--- src/rtl/mem_arb_pkg.sv ---
// Shared types and counter widths for the unified-memory port arbiter.
package mem_arb_pkg;

    localparam int unsigned LAT_W    = 3;
    localparam int unsigned STREAK_W = 4;

    typedef enum logic [1:0] {
        IDLE,
        ISSUE,
        WAIT,
        RESP
    } state_t;

    typedef enum logic [1:0] {
        OWN_NONE,
        OWN_I,
        OWN_D
    } owner_t;

endpackage

--- src/rtl/mem_port_arbiter_arb_pick.sv ---
// Winner selection between fetch (I) and data (D) ports, D-first with an
// anti-starvation streak limit, plus the streak counter's next value.
module arb_pick
    import mem_arb_pkg::*;
#(
    parameter int unsigned MAX_DSTREAK = 4
) (
    input  logic                i_req,
    input  logic                d_req,
    input  logic [STREAK_W-1:0] dstreak,
    output logic                grant_i,
    output logic                grant_d,
    output logic [STREAK_W-1:0] dstreak_nxt
);

    logic streak_full;

    assign streak_full = (dstreak == STREAK_W'(MAX_DSTREAK));

    always_comb begin
        grant_i     = 1'b0;
        grant_d     = 1'b0;
        dstreak_nxt = dstreak;

        if (d_req && !(i_req && streak_full)) begin
            grant_d = 1'b1;
        end else if (i_req) begin
            grant_i = 1'b1;
        end

        // Streak only counts D grants that actually made I wait.
        if (grant_i) begin
            dstreak_nxt = '0;
        end else if (grant_d) begin
            if (!i_req) begin
                dstreak_nxt = '0;
            end else if (!streak_full) begin
                dstreak_nxt = dstreak + STREAK_W'(1);
            end
        end
    end

endmodule

--- src/rtl/mem_port_arbiter.sv ---
// Serialises I-fetch and D-stage accesses onto one fixed-latency single-port
// memory; returns registered read data and a one-cycle completion pulse.
module mem_port_arbiter
    import mem_arb_pkg::*;
#(
    parameter int unsigned AW          = 32,
    parameter int unsigned DW          = 32,
    parameter int unsigned MEM_LAT     = 2,
    parameter int unsigned MAX_DSTREAK = 4
) (
    input  logic          clk,
    input  logic          reset,
    input  logic          i_req,
    input  logic [AW-1:0] i_addr,
    output logic [DW-1:0] i_rdata,
    output logic          i_valid,
    output logic          i_stall,
    input  logic          d_req,
    input  logic          d_we,
    input  logic [AW-1:0] d_addr,
    input  logic [DW-1:0] d_wdata,
    output logic [DW-1:0] d_rdata,
    output logic          d_valid,
    output logic          d_stall,
    output logic          m_en,
    output logic          m_we,
    output logic [AW-3:0] m_addr,
    output logic [DW-1:0] m_wdata,
    input  logic [DW-1:0] m_rdata
);

    state_t              state, state_nxt;
    owner_t              owner, owner_nxt;
    logic [LAT_W-1:0]    lat_cnt, lat_cnt_nxt;
    logic [STREAK_W-1:0] dstreak, dstreak_nxt, pick_dstreak;
    logic                is_store, is_store_nxt;
    logic                grant_i, grant_d;
    logic                m_en_nxt, m_we_nxt;
    logic                i_valid_nxt, d_valid_nxt;
    logic [AW-3:0]       m_addr_nxt;
    logic [DW-1:0]       m_wdata_nxt, i_rdata_nxt, d_rdata_nxt;

    // Byte offset within the word is irrelevant to a word-addressed memory.
    logic unused_byte_offset;
    assign unused_byte_offset = ^{i_addr[1:0], d_addr[1:0]};

    arb_pick #(
        .MAX_DSTREAK(MAX_DSTREAK)
    ) u_pick (
        .i_req      (i_req),
        .d_req      (d_req),
        .dstreak    (dstreak),
        .grant_i    (grant_i),
        .grant_d    (grant_d),
        .dstreak_nxt(pick_dstreak)
    );

    assign i_stall = i_req & ~i_valid;
    assign d_stall = d_req & ~d_valid;

    // State, counters and all registered outputs.
    always_ff @(posedge clk or posedge reset) begin
        if (reset) begin
            state    <= IDLE;
            owner    <= OWN_NONE;
            lat_cnt  <= '0;
            dstreak  <= '0;
            is_store <= 1'b0;
            m_en     <= 1'b0;
            m_we     <= 1'b0;
            m_addr   <= '0;
            m_wdata  <= '0;
            i_rdata  <= '0;
            d_rdata  <= '0;
            i_valid  <= 1'b0;
            d_valid  <= 1'b0;
        end else begin
            state    <= state_nxt;
            owner    <= owner_nxt;
            lat_cnt  <= lat_cnt_nxt;
            dstreak  <= dstreak_nxt;
            is_store <= is_store_nxt;
            m_en     <= m_en_nxt;
            m_we     <= m_we_nxt;
            m_addr   <= m_addr_nxt;
            m_wdata  <= m_wdata_nxt;
            i_rdata  <= i_rdata_nxt;
            d_rdata  <= d_rdata_nxt;
            i_valid  <= i_valid_nxt;
            d_valid  <= d_valid_nxt;
        end
    end

    // Next-state and next-output logic.
    always_comb begin
        state_nxt    = state;
        owner_nxt    = owner;
        lat_cnt_nxt  = lat_cnt;
        dstreak_nxt  = dstreak;
        is_store_nxt = is_store;
        m_en_nxt     = 1'b0;
        m_we_nxt     = 1'b0;
        m_addr_nxt   = m_addr;
        m_wdata_nxt  = m_wdata;
        i_rdata_nxt  = i_rdata;
        d_rdata_nxt  = d_rdata;
        i_valid_nxt  = 1'b0;
        d_valid_nxt  = 1'b0;

        case (state)
            IDLE: begin
                dstreak_nxt = pick_dstreak;
                if (grant_d) begin
                    owner_nxt    = OWN_D;
                    is_store_nxt = d_we;
                    m_en_nxt     = 1'b1;
                    m_we_nxt     = d_we;
                    m_addr_nxt   = d_addr[AW-1:2];
                    m_wdata_nxt  = d_wdata;
                    state_nxt    = ISSUE;
                end else if (grant_i) begin
                    owner_nxt    = OWN_I;
                    is_store_nxt = 1'b0;
                    m_en_nxt     = 1'b1;
                    m_addr_nxt   = i_addr[AW-1:2];
                    state_nxt    = ISSUE;
                end
            end
            ISSUE: begin
                // With MEM_LAT==1 this loads zero, so WAIT captures on its first cycle.
                lat_cnt_nxt = LAT_W'(MEM_LAT - 1);
                state_nxt   = WAIT;
            end
            WAIT: begin
                if (lat_cnt == '0) begin
                    if (owner == OWN_I) begin
                        i_rdata_nxt = m_rdata;
                        i_valid_nxt = 1'b1;
                    end else if (owner == OWN_D) begin
                        if (!is_store) begin
                            d_rdata_nxt = m_rdata;
                        end
                        d_valid_nxt = 1'b1;
                    end
                    state_nxt = RESP;
                end else begin
                    lat_cnt_nxt = lat_cnt - LAT_W'(1);
                end
            end
            RESP: begin
                // No arbitration here: a still-held request waits for IDLE.
                owner_nxt = OWN_NONE;
                state_nxt = IDLE;
            end
            default: begin
                state_nxt = IDLE;
            end
        endcase
    end

endmodule

--- config.mk ---
export PLATFORM = ihp-sg13g2
export DESIGN_NAME = mem_port_arbiter
export DESIGN_NICKNAME = d
export VERILOG_FILES = /design/src/rtl/mem_arb_pkg.sv /design/src/rtl/mem_port_arbiter_arb_pick.sv /design/src/rtl/mem_port_arbiter.sv
export SDC_FILE = /design/constraint.sdc
export NUM_CORES = 1
export LEC_CHECK = 0
export BUFFER_PORTS_ARGS = -buffer_cell sg13g2_buf_2
export CAP_MARGIN = 20
export CORE_MARGIN = 22
export CORE_UTILIZATION = 49
export DETAILED_ROUTE_END_ITERATION = 12
export GPL_TIMING_DRIVEN = 1
export PLACE_DENSITY_LB_ADDON = 0.15
export SYNTH_ARGS = -nofsm -noshare
export SYNTH_HDL_FRONTEND = slang
export SYNTH_SLANG_ARGS = --single-unit
export TNS_END_PERCENT = 1
--- constraint.sdc ---
create_clock -name clk -period 4.82 [get_ports clk]
set_input_delay 1.205 -clock clk [delete_from_list [all_inputs] [get_ports clk]]
set_output_delay 1.205 -clock clk [all_outputs]
set_load 0.02 [all_outputs]
==> results.yml, run 1 <==
clocking:
  htreeDepth: 5
  hold_buffers: 0
  cts-resized-gates: 0
  cts_buffer_depth: 3
  clockRootBuffer: "buf_8"
  cts_setup_buffers: 0
  cts_tree: "done"
  clk_latency_ns: 0.36
  clock-sinks: 142
  cts.reportedPaths.clkPinSlew_ns: 0.02
  cts_made_buffers: 49
critical_path:
  crit_buf_inv: 3
  cp_common_cell: "buf_2"
  critPathKind: "primary input to primary output"
  worstSetupEndpointType: "primary output"
  cp_slowest_cell: "buf_2"
  cp_top_family: "buffers and inverters"
  critPathRequiredTime_ns: 3.62
  slowest_delay_ns: 0.11
  cp_cell_sequence: "buf_2, inv_1, nor2_1, buf_2"
  cp_max_fo: 4
  critPathArrivalTime_ns: 1.54
  worst_setup_path_start_kind: "primary input"
die:
  coreArea_um2: 21900
  ios: 265
  die_w_um: 193
  n_tap_cell: 0
  die-area_um2: 37200
  rows: 39
  die_y_um: 193
  start_util_pct: 49.6
power_and_ir_drop:
  p_clk_share_pct: 26.0
  switchingPower_mw: 1.32
  p_seq_share_pct: 47.7
  finalPower_mw: 5.39
  p_per_area_nw_per_um2: 369
  p_leak_nw: 587
  switching_share_pct: 24.4
  comb_power_share_pct: 26.3
  p_int_mw: 4.08
  ir_worst_vdd_mv: 2.77
layout:
  multiInputGateArea_um2: 3370
  regArea_um2: 6960
  final_common_cell: "buf_2"
  layout-drive-gt1-share_pct: 43.3
  fin_util_pct: 66.9
  num_antenna_cells: 0
  final_nets: 850
  final_cell_mix: "260 x buf_2, 154 x mux2_1, 142 x dfrbpq_1"
  nFillCells: 974
  area_growth_pct: 34.8
sta:
  final.min_clock_period_ns: 2.74
  fanout_violations: 1
  period_share_pct: 56.9
  finalClockSkew_ns: 0.00828
  slew_viol_final: 0
  tightest_slew_ns: 0.454
  relSlewSlack_pct: 81.9
  finalHoldViolations: 0
  whs_ns: 0.297
  rsz0062_at_grt: "false"
  maxClockFrequency_mhz: 365
  tns_ns: 0
  setup_viol: 0
job:
  max_cap_viol_count: 0
status:
  violations: "max-fanout violations"
  status: "finished with violations"
routing:
  drtIter0Drc: 165
  drc: 0
  num_vias: 4043
  vias_per_cell: 5.55
  drtPass1Iterations: 4
  drt-wirelength-per-cell_um: 32.5
  antenna_left: 0
  drt-total-wl_um: 23700
logic_synthesis:
  syn_area_um2: 10800
  syn_inst: 387
  synth_seq_area_share_pct: 64.1
  yosys_warnings: 1
  ys_types: 28
  ys_ff_latch: 142
  syn_avg_cell_area_um2: 28.0
  syn_nets: 520
worst_hold_path:
  worstHoldPathType: "register to register"
place:
  port_buffers: 260
  globalplace.congestion: 0.607
  dp_hpwl_um: 19000
grt:
  track_usage_pct: 8.35
  grt_max_degree: 17
  overflow: 0
  grt_pass1_wl_um: 34200
  grt_pass1_vias: 4575
  antenna_found_initial: 0
-- power groups by stage --
| stage | Sequential (mW) | Combinational, mW | Clock (mW) |
|---|---|---|---|
| 6_report | 2.57 | 1.42 | 1.40 |
| 5_1_grt | 2.62 | 1.51 | 1.47 |
| 4_1_cts | 2.58 | 1.44 | 1.41 |
| 3_5_place_dp | 2.58 | 1.43 | 0 |
| 3_3_place_gp | 2.57 | 1.42 | 0 |
| 2_1_floorplan | 2.86 | 0.617 | 0 |
-- final timing paths --
path | start | end | slack (ns) | depth (start not counted)
worst max-delay path | i_req | i_stall | 2.08 | 4
worst min-delay path | lat_cnt[2] | lat_cnt[2] | 0.30 | 2
worst max register to register | dstreak[0] | m_addr[19] | 2.88 | 7
worst min register to register | lat_cnt[2] | lat_cnt[2] | 0.30 | 2
max in group asynchronous | reset | m_addr[8] | 2.60 | 7
min in group asynchronous | reset | m_wdata[30] | 1.07 | 2
-- cell families (layout without fill, tap and decap cells) --
group | Yosys count | in the layout | synth area share [%]
AO/OA/AOI/OAI | 17 | 17 | 1.49
multiplexers | 156 | 156 | 26.1
buffers and inverters | 32 | 374 | 4.79
flip-flops | 142 | 142 | 64.1
AND/OR/NAND/NOR | 40 | 40 | 3.45
-- cell usage after synthesis --
library cell	instances	share of area, %
a21o_1	2	0.23
mux2_2	2	0.37
or2_2	1	0.10
nor2_1	8	0.54
a21oi_1	6	0.50
buf_16	4	1.7
or2_1	4	0.33
or4_2	1	0.15
nor2b_1	3	0.25
buf_4	7	0.94
nand2_1	8	0.54
nand2b_2	1	0.13
nor3_2	1	0.15
dfrbpq_1	142	64
or3_1	1	0.12
nand3_1	1	0.084
nand3b_1	1	0.12
inv_2	1	0.067
inv_1	7	0.35
nand2b_1	2	0.17
and2_1	1	0.084
buf_2	8	0.67
mux2_1	154	26
o21ai_1	9	0.75
nor3_1	3	0.25
or4_1	1	0.13
nor4_1	3	0.30
buf_8	5	1.1
-- layout make-up --
type,instances,area share [%]
Timing Repair Buffer,303,18.3
Multi-Input combinational cell,213,23.0
Clock inverter,14,0.521
Clock buffer,49,10.3
Sequential cell,142,47.6
Inverter,8,0.310
-- worst min-delay path, delay by kind of cell, from the launching register on --
kind | cells | cell delay [ns]
DFF | 1 | 0.19
and+or+nand+nor | 2 | 0.07
-- state kept, by name (all words and copies together) (netlist names) --
signal / count
lat_cnt: 3
m_en: 1
d_valid: 1
m_wdata: 32
state: 2
i_rdata: 32
d_rdata: 32
dstreak: 4
m_we: 1
owner: 2
is_store: 1
i_valid: 1
m_addr: 30
-- per-stage QoR --
stage	instances	cell area (um^2)	worst slack [ns]
floorplan	387	10800	0.985
global placement	666	13000	1.93
detailed placement	666	13000	1.87
CTS	729	14600	2.07
global route	729	14600	2.05
finish	729	14600	2.08
-- routing by layer --
layer	routed length [um]	GRT usage [%]
Metal5	0	0
Metal4	165	0
Metal3	11000	13.9
Metal2	12500	20.2
Note: power is estimated with default switching activity, not from simulation.
==> inputs of run 2 (changes only) <==
--- a/config.mk
+++ b/config.mk
@@ -8,7 +8,7 @@
 export BUFFER_PORTS_ARGS = -buffer_cell sg13g2_buf_2
 export CAP_MARGIN = 20
 export CORE_MARGIN = 22
-export CORE_UTILIZATION = 49
+export CORE_UTILIZATION = 44
 export DETAILED_ROUTE_END_ITERATION = 12
 export GPL_TIMING_DRIVEN = 1
 export PLACE_DENSITY_LB_ADDON = 0.15
==> constraint.sdc (replaced) <==
create_clock -name clk -period 2.2 [get_ports clk]
set_input_delay 0.55 -clock clk [delete_from_list [all_inputs] [get_ports clk]]
set_output_delay 0.55 -clock clk [all_outputs]
set_load 0.02 [all_outputs]
==> run 2 against run 1 <==
The flow still finishes with violations (max-fanout violations). Total power grew 120%. First-iteration DRC count is 45% lower. Clock-buffer cell count did not move. Largest cell class unchanged. Utilization shrank 6.2 points. Cell count rose by 1.2%. Highest routed layer unchanged. Sequential power increased by 120%. Combinational power is 120% higher. Critical path type is now register to register.
==> results.yml, run 2 (same netlist as run 1, synthesis figures left out) <==
sta:
  finalHoldViolations: 0
  whs_ns: 0.297
  setup_viol: 0
  fanout_violations: 1
  tightest_slew_ns: 0.445
  setup_ws_ns: 0.622
  tns_ns: 0
  finalClockSkew_ns: 0.00402
  rsz0062_at_grt: "false"
  final.min_clock_period_ns: 1.58
  maxClockFrequency_mhz: 634
  relSlewSlack_pct: 82.2
  slew_viol_final: 0
  period_share_pct: 71.7
clocking:
  cts.reportedPaths.clkPinSlew_ns: 0.03
  htreeDepth: 5
  cts_setup_buffers: 0
  cts_buffer_depth: 3
  clk_latency_ns: 0.36
  cts-resized-gates: 0
  hold_buffers: 0
  clock-sinks: 142
  cts_made_buffers: 49
  cts_tree: "done"
  clockRootBuffer: "buf_8"
grt:
  track_usage_pct: 7.69
  antenna_found_initial: 0
  grt.busiest_layer: "Metal2"
  grt_pass1_wl_um: 34000
  grt_use_metal2_pct: 17.5
  grt_use_metal3_pct: 13.7
  grt_max_degree: 17
  grt_pass1_vias: 4633
  use_metal4_pct: 0
  overflow: 0
layout:
  final_cell_mix: "264 x buf_2, 154 x mux2_1, 142 x dfrbpq_1"
  final_common_cell: "buf_2"
  num_antenna_cells: 0
  fin_util_pct: 60.7
  top_regs: "d_rdata (32), i_rdata (32), m_wdata (32)"
  regArea_um2: 6960
  fin_area_um2: 14700
  layout-drive-gt1-share_pct: 43.6
  nFillCells: 1180
  area_growth_pct: 35.7
  multiInputGateArea_um2: 3370
  finalNonFillerCells: 738
  final_nets: 859
power_and_ir_drop:
  switchingPower_mw: 2.85
  p_seq_share_pct: 47.8
  ir_worst_vdd_mv: 4.39
  finalPower_mw: 11.8
  p_clk_share_pct: 26.0
  p_int_mw: 8.94
  switching_share_pct: 24.1
  comb_power_share_pct: 26.3
  p_per_area_nw_per_um2: 801
  p_leak_nw: 727
status:
  violations: "max-fanout violations"
  status: "finished with violations"
place:
  port_buffers: 260
  placedInstanceArea_um2: 13100
  globalplace.congestion: 0.576
  dp.cells: 675
  dp_hpwl_um: 19200
  dp_worst_setup_slack_ns: 0.430
critical_path:
  worstSetupEndpointType: "register"
  cp_max_fo: 8
  worst_setup_path_start_kind: "register"
  critPathKind: "register to register"
  critPathRequiredTime_ns: 2.45
  critPathArrivalTime_ns: 1.82
die:
  rows: 41
  start_util_pct: 44.7
  coreArea_um2: 24300
  die_y_um: 201
  die-area_um2: 40400
  die_w_um: 201
  n_tap_cell: 0
  ios: 265
routing:
  num_vias: 3989
  drt-wirelength-per-cell_um: 31.9
  drt-total-wl_um: 23600
  drtPass1Iterations: 4
  vias_per_cell: 5.41
  drtIter0Drc: 90
  antenna_left: 0
  drc: 0
job:
  max_cap_viol_count: 0
worst_hold_path:
  worstHoldPathType: "register to register"
## run 2: changes by cell type in the layout (fill, tap and decap cells not counted)
| cell | delta |
|---|---|
| buf_1 | +4 |
| buf_2 | +4 |
| buf_8 | +1 |
| inv_1 | -1 |
| inv_2 | +1 |
## run 2: critical path, cell delays in order, from the launching register on
cell and delay (ns):
dfrbpq_1 0.23, nand2b_2 0.16, or4_2 0.25, or3_1 0.28
buf_1 0.19, buf_1 0.18, mux2_1 0.17
## run 2: metal layers
layer | wire (um) | vias up | share of wire [%]
Metal1 | - | 2170 | -
Metal2 | 11900 | 1813 | 50
Metal3 | 11700 | 6 | 49
Metal4 | 29 | 0 | 0.12
Metal5 | 0 | - | 0
## run 2: final timing paths
kind	start	to	slack, ns	cells past startpoint
max	state[0]	d_rdata[0]	0.62	6
max in group asynchronous	reset	m_wdata[3]	1.10	5
max reg2reg	state[0]	d_rdata[0]	0.62	6
min reg2reg	lat_cnt[2]	lat_cnt[2]	0.30	2
min	lat_cnt[2]	lat_cnt[2]	0.30	2
min in group asynchronous	reset	lat_cnt[2]	0.47	2
## run 2: cell type report
class	count	area share, %
flip-flops and latches	142	47.3
multi-input cells	213	22.9
repair buffers	312	18.8
clock buffers	49	10.2
clock inverters	14	0.518
inverters	8	0.321
## run 2: power groups by stage
| stage | combinational [mW] | clock (mW) | sequential (mW) |
|---|---|---|---|
| floorplan | 1.35 | 0 | 6.24 |
| global placement | 3.14 | 0 | 5.63 |
| detailed placement | 3.15 | 0 | 5.67 |
| CTS | 3.16 | 3.11 | 5.65 |
| global route | 3.32 | 3.23 | 5.74 |
| finish | 3.10 | 3.06 | 5.63 |
==> inputs of run 3 (changes only) <==
--- a/config.mk
+++ b/config.mk
@@ -5,10 +5,11 @@
 export SDC_FILE = /design/constraint.sdc
 export NUM_CORES = 1
 export LEC_CHECK = 0
+export ABC_AREA = 1
 export BUFFER_PORTS_ARGS = -buffer_cell sg13g2_buf_2
 export CAP_MARGIN = 20
 export CORE_MARGIN = 22
-export CORE_UTILIZATION = 44
+export CORE_UTILIZATION = 46
 export DETAILED_ROUTE_END_ITERATION = 12
 export GPL_TIMING_DRIVEN = 1
 export PLACE_DENSITY_LB_ADDON = 0.15
==> constraint.sdc (replaced) <==
create_clock -name clk -period 1.4 [get_ports clk]
set_input_delay 0.35 -clock clk [delete_from_list [all_inputs] [get_ports clk]]
set_output_delay 0.35 -clock clk [all_outputs]
set_load 0.02 [all_outputs]
==> run 3 against run 2 <==
Register-to-register slack got worse by 0.38 ns. Worst setup slack lost 0.38 ns. Synthesized cell count rose by 85%. The flow still finishes with violations (max-fanout violations).
==> results.yml, run 3 <==
routing:
  route.layer.metal2.wl_um: 13600
  drt-total-wl_um: 26000
  metal3_length_um: 12200
  antenna_left: 0
  wl_metal4_um: 198
  drt-wirelength-per-cell_um: 23.9
  vias_per_cell: 5.00
  drtPass1Iterations: 4
  num_vias: 5448
  drc: 0
  drtIter0Drc: 167
critical_path:
  crit_buf_inv: 2
  cp_slowest_cell: "dfrbpq_1"
  critPathRequiredTime_ns: 1.63
  cp_max_fo: 8
  critPathKind: "register to register"
  worst_setup_path_start_kind: "register"
  rrSetupSlack_ns: 0.24
  cp_cell_sequence: "nor3_2, nand2_2, nor2b_2, nand2_2, buf_8, buf_1, o21ai_1"
  timing.rr.end: "d_rdata[2]"
  cp.depth: 7
  startpoint: "lat_cnt[1]"
  worstSetupEndpointType: "register"
  r2r.worst_path.cells: 7
  endpoint: "d_rdata[2]"
  cp_top_family: "simple AND/OR/NAND/NOR gates"
  rr_startpoint: "lat_cnt[1]"
  critPathArrivalTime_ns: 1.39
  cp_common_cell: "nand2_2"
  slowest_delay_ns: 0.20
die:
  coreArea_um2: 25400
  n_tap_cell: 0
  die_w_um: 204
  die_y_um: 204
  start_util_pct: 46.4
  rows: 42
  ios: 265
  die-area_um2: 41600
grt:
  overflow: 0
  grt_pass1_vias: 5830
  track_usage_pct: 8.28
  grt_max_degree: 17
  grt_pass1_wl_um: 39000
  antenna_found_initial: 0
sta:
  final.min_clock_period_ns: 1.16
  rsz0062_at_grt: "false"
  finalClockSkew_ns: 0.00345
  tightest_slew_ns: 0.222
  period_share_pct: 82.9
  setup_viol: 0
  finalHoldViolations: 0
  relSlewSlack_pct: 91.1
  maxClockFrequency_mhz: 862
  slew_viol_final: 0
  fanout_violations: 1
  tns_ns: 0
  whs_ns: 0.157
clocking:
  clockRootBuffer: "buf_8"
  cts-resized-gates: 0
  cts.reportedPaths.clkPinSlew_ns: 0.03
  cts_tree: "done"
  htreeDepth: 5
  cts_setup_buffers: 0
  clock-sinks: 142
  clk_latency_ns: 0.37
  cts_made_buffers: 49
  hold_buffers: 0
  cts_buffer_depth: 3
status:
  violations: "max-fanout violations"
  status: "finished with violations"
place:
  globalplace.congestion: 0.594
  dp_hpwl_um: 21300
  port_buffers: 260
layout:
  final_common_cell: "buf_2"
  fin_util_pct: 61.9
  layout-drive-gt1-share_pct: 32.0
  final_nets: 1210
  final_cell_mix: "278 x buf_2, 200 x nand2_1, 150 x inv_1"
  num_antenna_cells: 0
  top_regs: "d_rdata (32), i_rdata (32), m_wdata (32)"
  area_growth_pct: 33.5
job:
  max_cap_viol_count: 0
logic_synthesis:
  ys_top_cells_by_area: "dfrbpq_1 59%, nand2_1 12%, o21ai_1 7.6%, inv_1 6.3%, nand3_1 5.1%"
  syn_inst: 717
  syn_area_um2: 11800
  synth_top_area_share_pct: 59.1
  synth_most_common_cell: "nand2_1"
  synth_seq_area_share_pct: 59.1
  ys_ff_latch: 142
  synthTopCellsByCount: "200 x nand2_1, 142 x dfrbpq_1, 137 x inv_1"
  syn_avg_cell_area_um2: 16.4
  syn_nets: 850
  ys.flop_type: "dfrbpq_1"
  ys_types: 24
  yosys_warnings: 1
  synth.largest_area_cell: "dfrbpq_1"
worst_hold_path:
  worstHoldPathType: "primary input to register"
  min_from: "d_wdata[15]"
power_and_ir_drop:
  p_leak_nw: 711
  ir_worst_vdd_mv: 39.6
  p_per_area_nw_per_um2: 1160
-- run 3: changes by cell type after synthesis, moves of 4 or more --
cell,delta
buf_8,+5
nand2_1,+192
inv_1,+130
buf_1,+7
mux2_1,-154
or2_1,-4
a21oi_1,-4
o21ai_1,+90
nand2_2,+4
nand3_1,+65
nor2_2,+4
-- run 3: routing by layer --
| metal | GRT usage, % | share of wire (%) | vias to the layer above |
|---|---|---|---|
| Metal5 | 0 | 0 | - |
| Metal4 | 0 | 0.76 | 0 |
| Metal3 | 14.0 | 47 | 31 |
| Metal2 | 19.8 | 52 | 2362 |
| Metal1 | - | - | 3055 |
-- run 3: area by class of cell --
class	count	area, um^2
clock buffer	49	1500
clock inverter	14	76.2
fill	1368	9660
inverter	138	762
multi-input combinational	398	3290
sequential	142	6960
timing repair buffer	348	3130
-- run 3: kinds of logic after synthesis --
kind of cell,count (synthesis),share of synthesized area (%)
compound gates,102,7.87
buf+inv,177,13.0
flops,142,59.1
xor+xnor,4,0.493
simple gates,292,19.5
-- run 3: worst min path at each step --
| stage | to | slack [ns] | cells after the start |
|---|---|---|---|
| floorplan | lat_cnt[2] | 0.27 | 1 |
| global placement | m_wdata[11] | 0.28 | 2 |
| detailed placement | m_wdata[7] | 0.28 | 2 |
| CTS | m_wdata[8] | 0.13 | 3 |
| global route | m_wdata[6] | 0.12 | 3 |
| finish | m_wdata[15] | 0.16 | 3 |
-- run 3: report_power, final --
part           internal, mW  switching (mW)
clock                  3.41            1.40
combinational          1.88            2.81
sequential             8.12           0.622
-- run 3: worst min-delay path, cell delays in order --
cell and delay (ns):
buf_2 0.06, inv_1 0.03, o21ai_1 0.05
-- run 3: through the flow --
step | setup slack (ns) | cell area [um^2] | power (mW) | cells
after floorplan | 0.224 | 11800 | 11.5 | 717
final | 0.239 | 15700 | 18.2 | 1089
after global routing | 0.141 | 15700 | 19.1 | 1089
after detailed placement | 0.0859 | 14100 | 13.5 | 1026
after global placement | 0.105 | 14100 | 13.5 | 1026
after CTS | 0.223 | 15700 | 18.4 | 1089
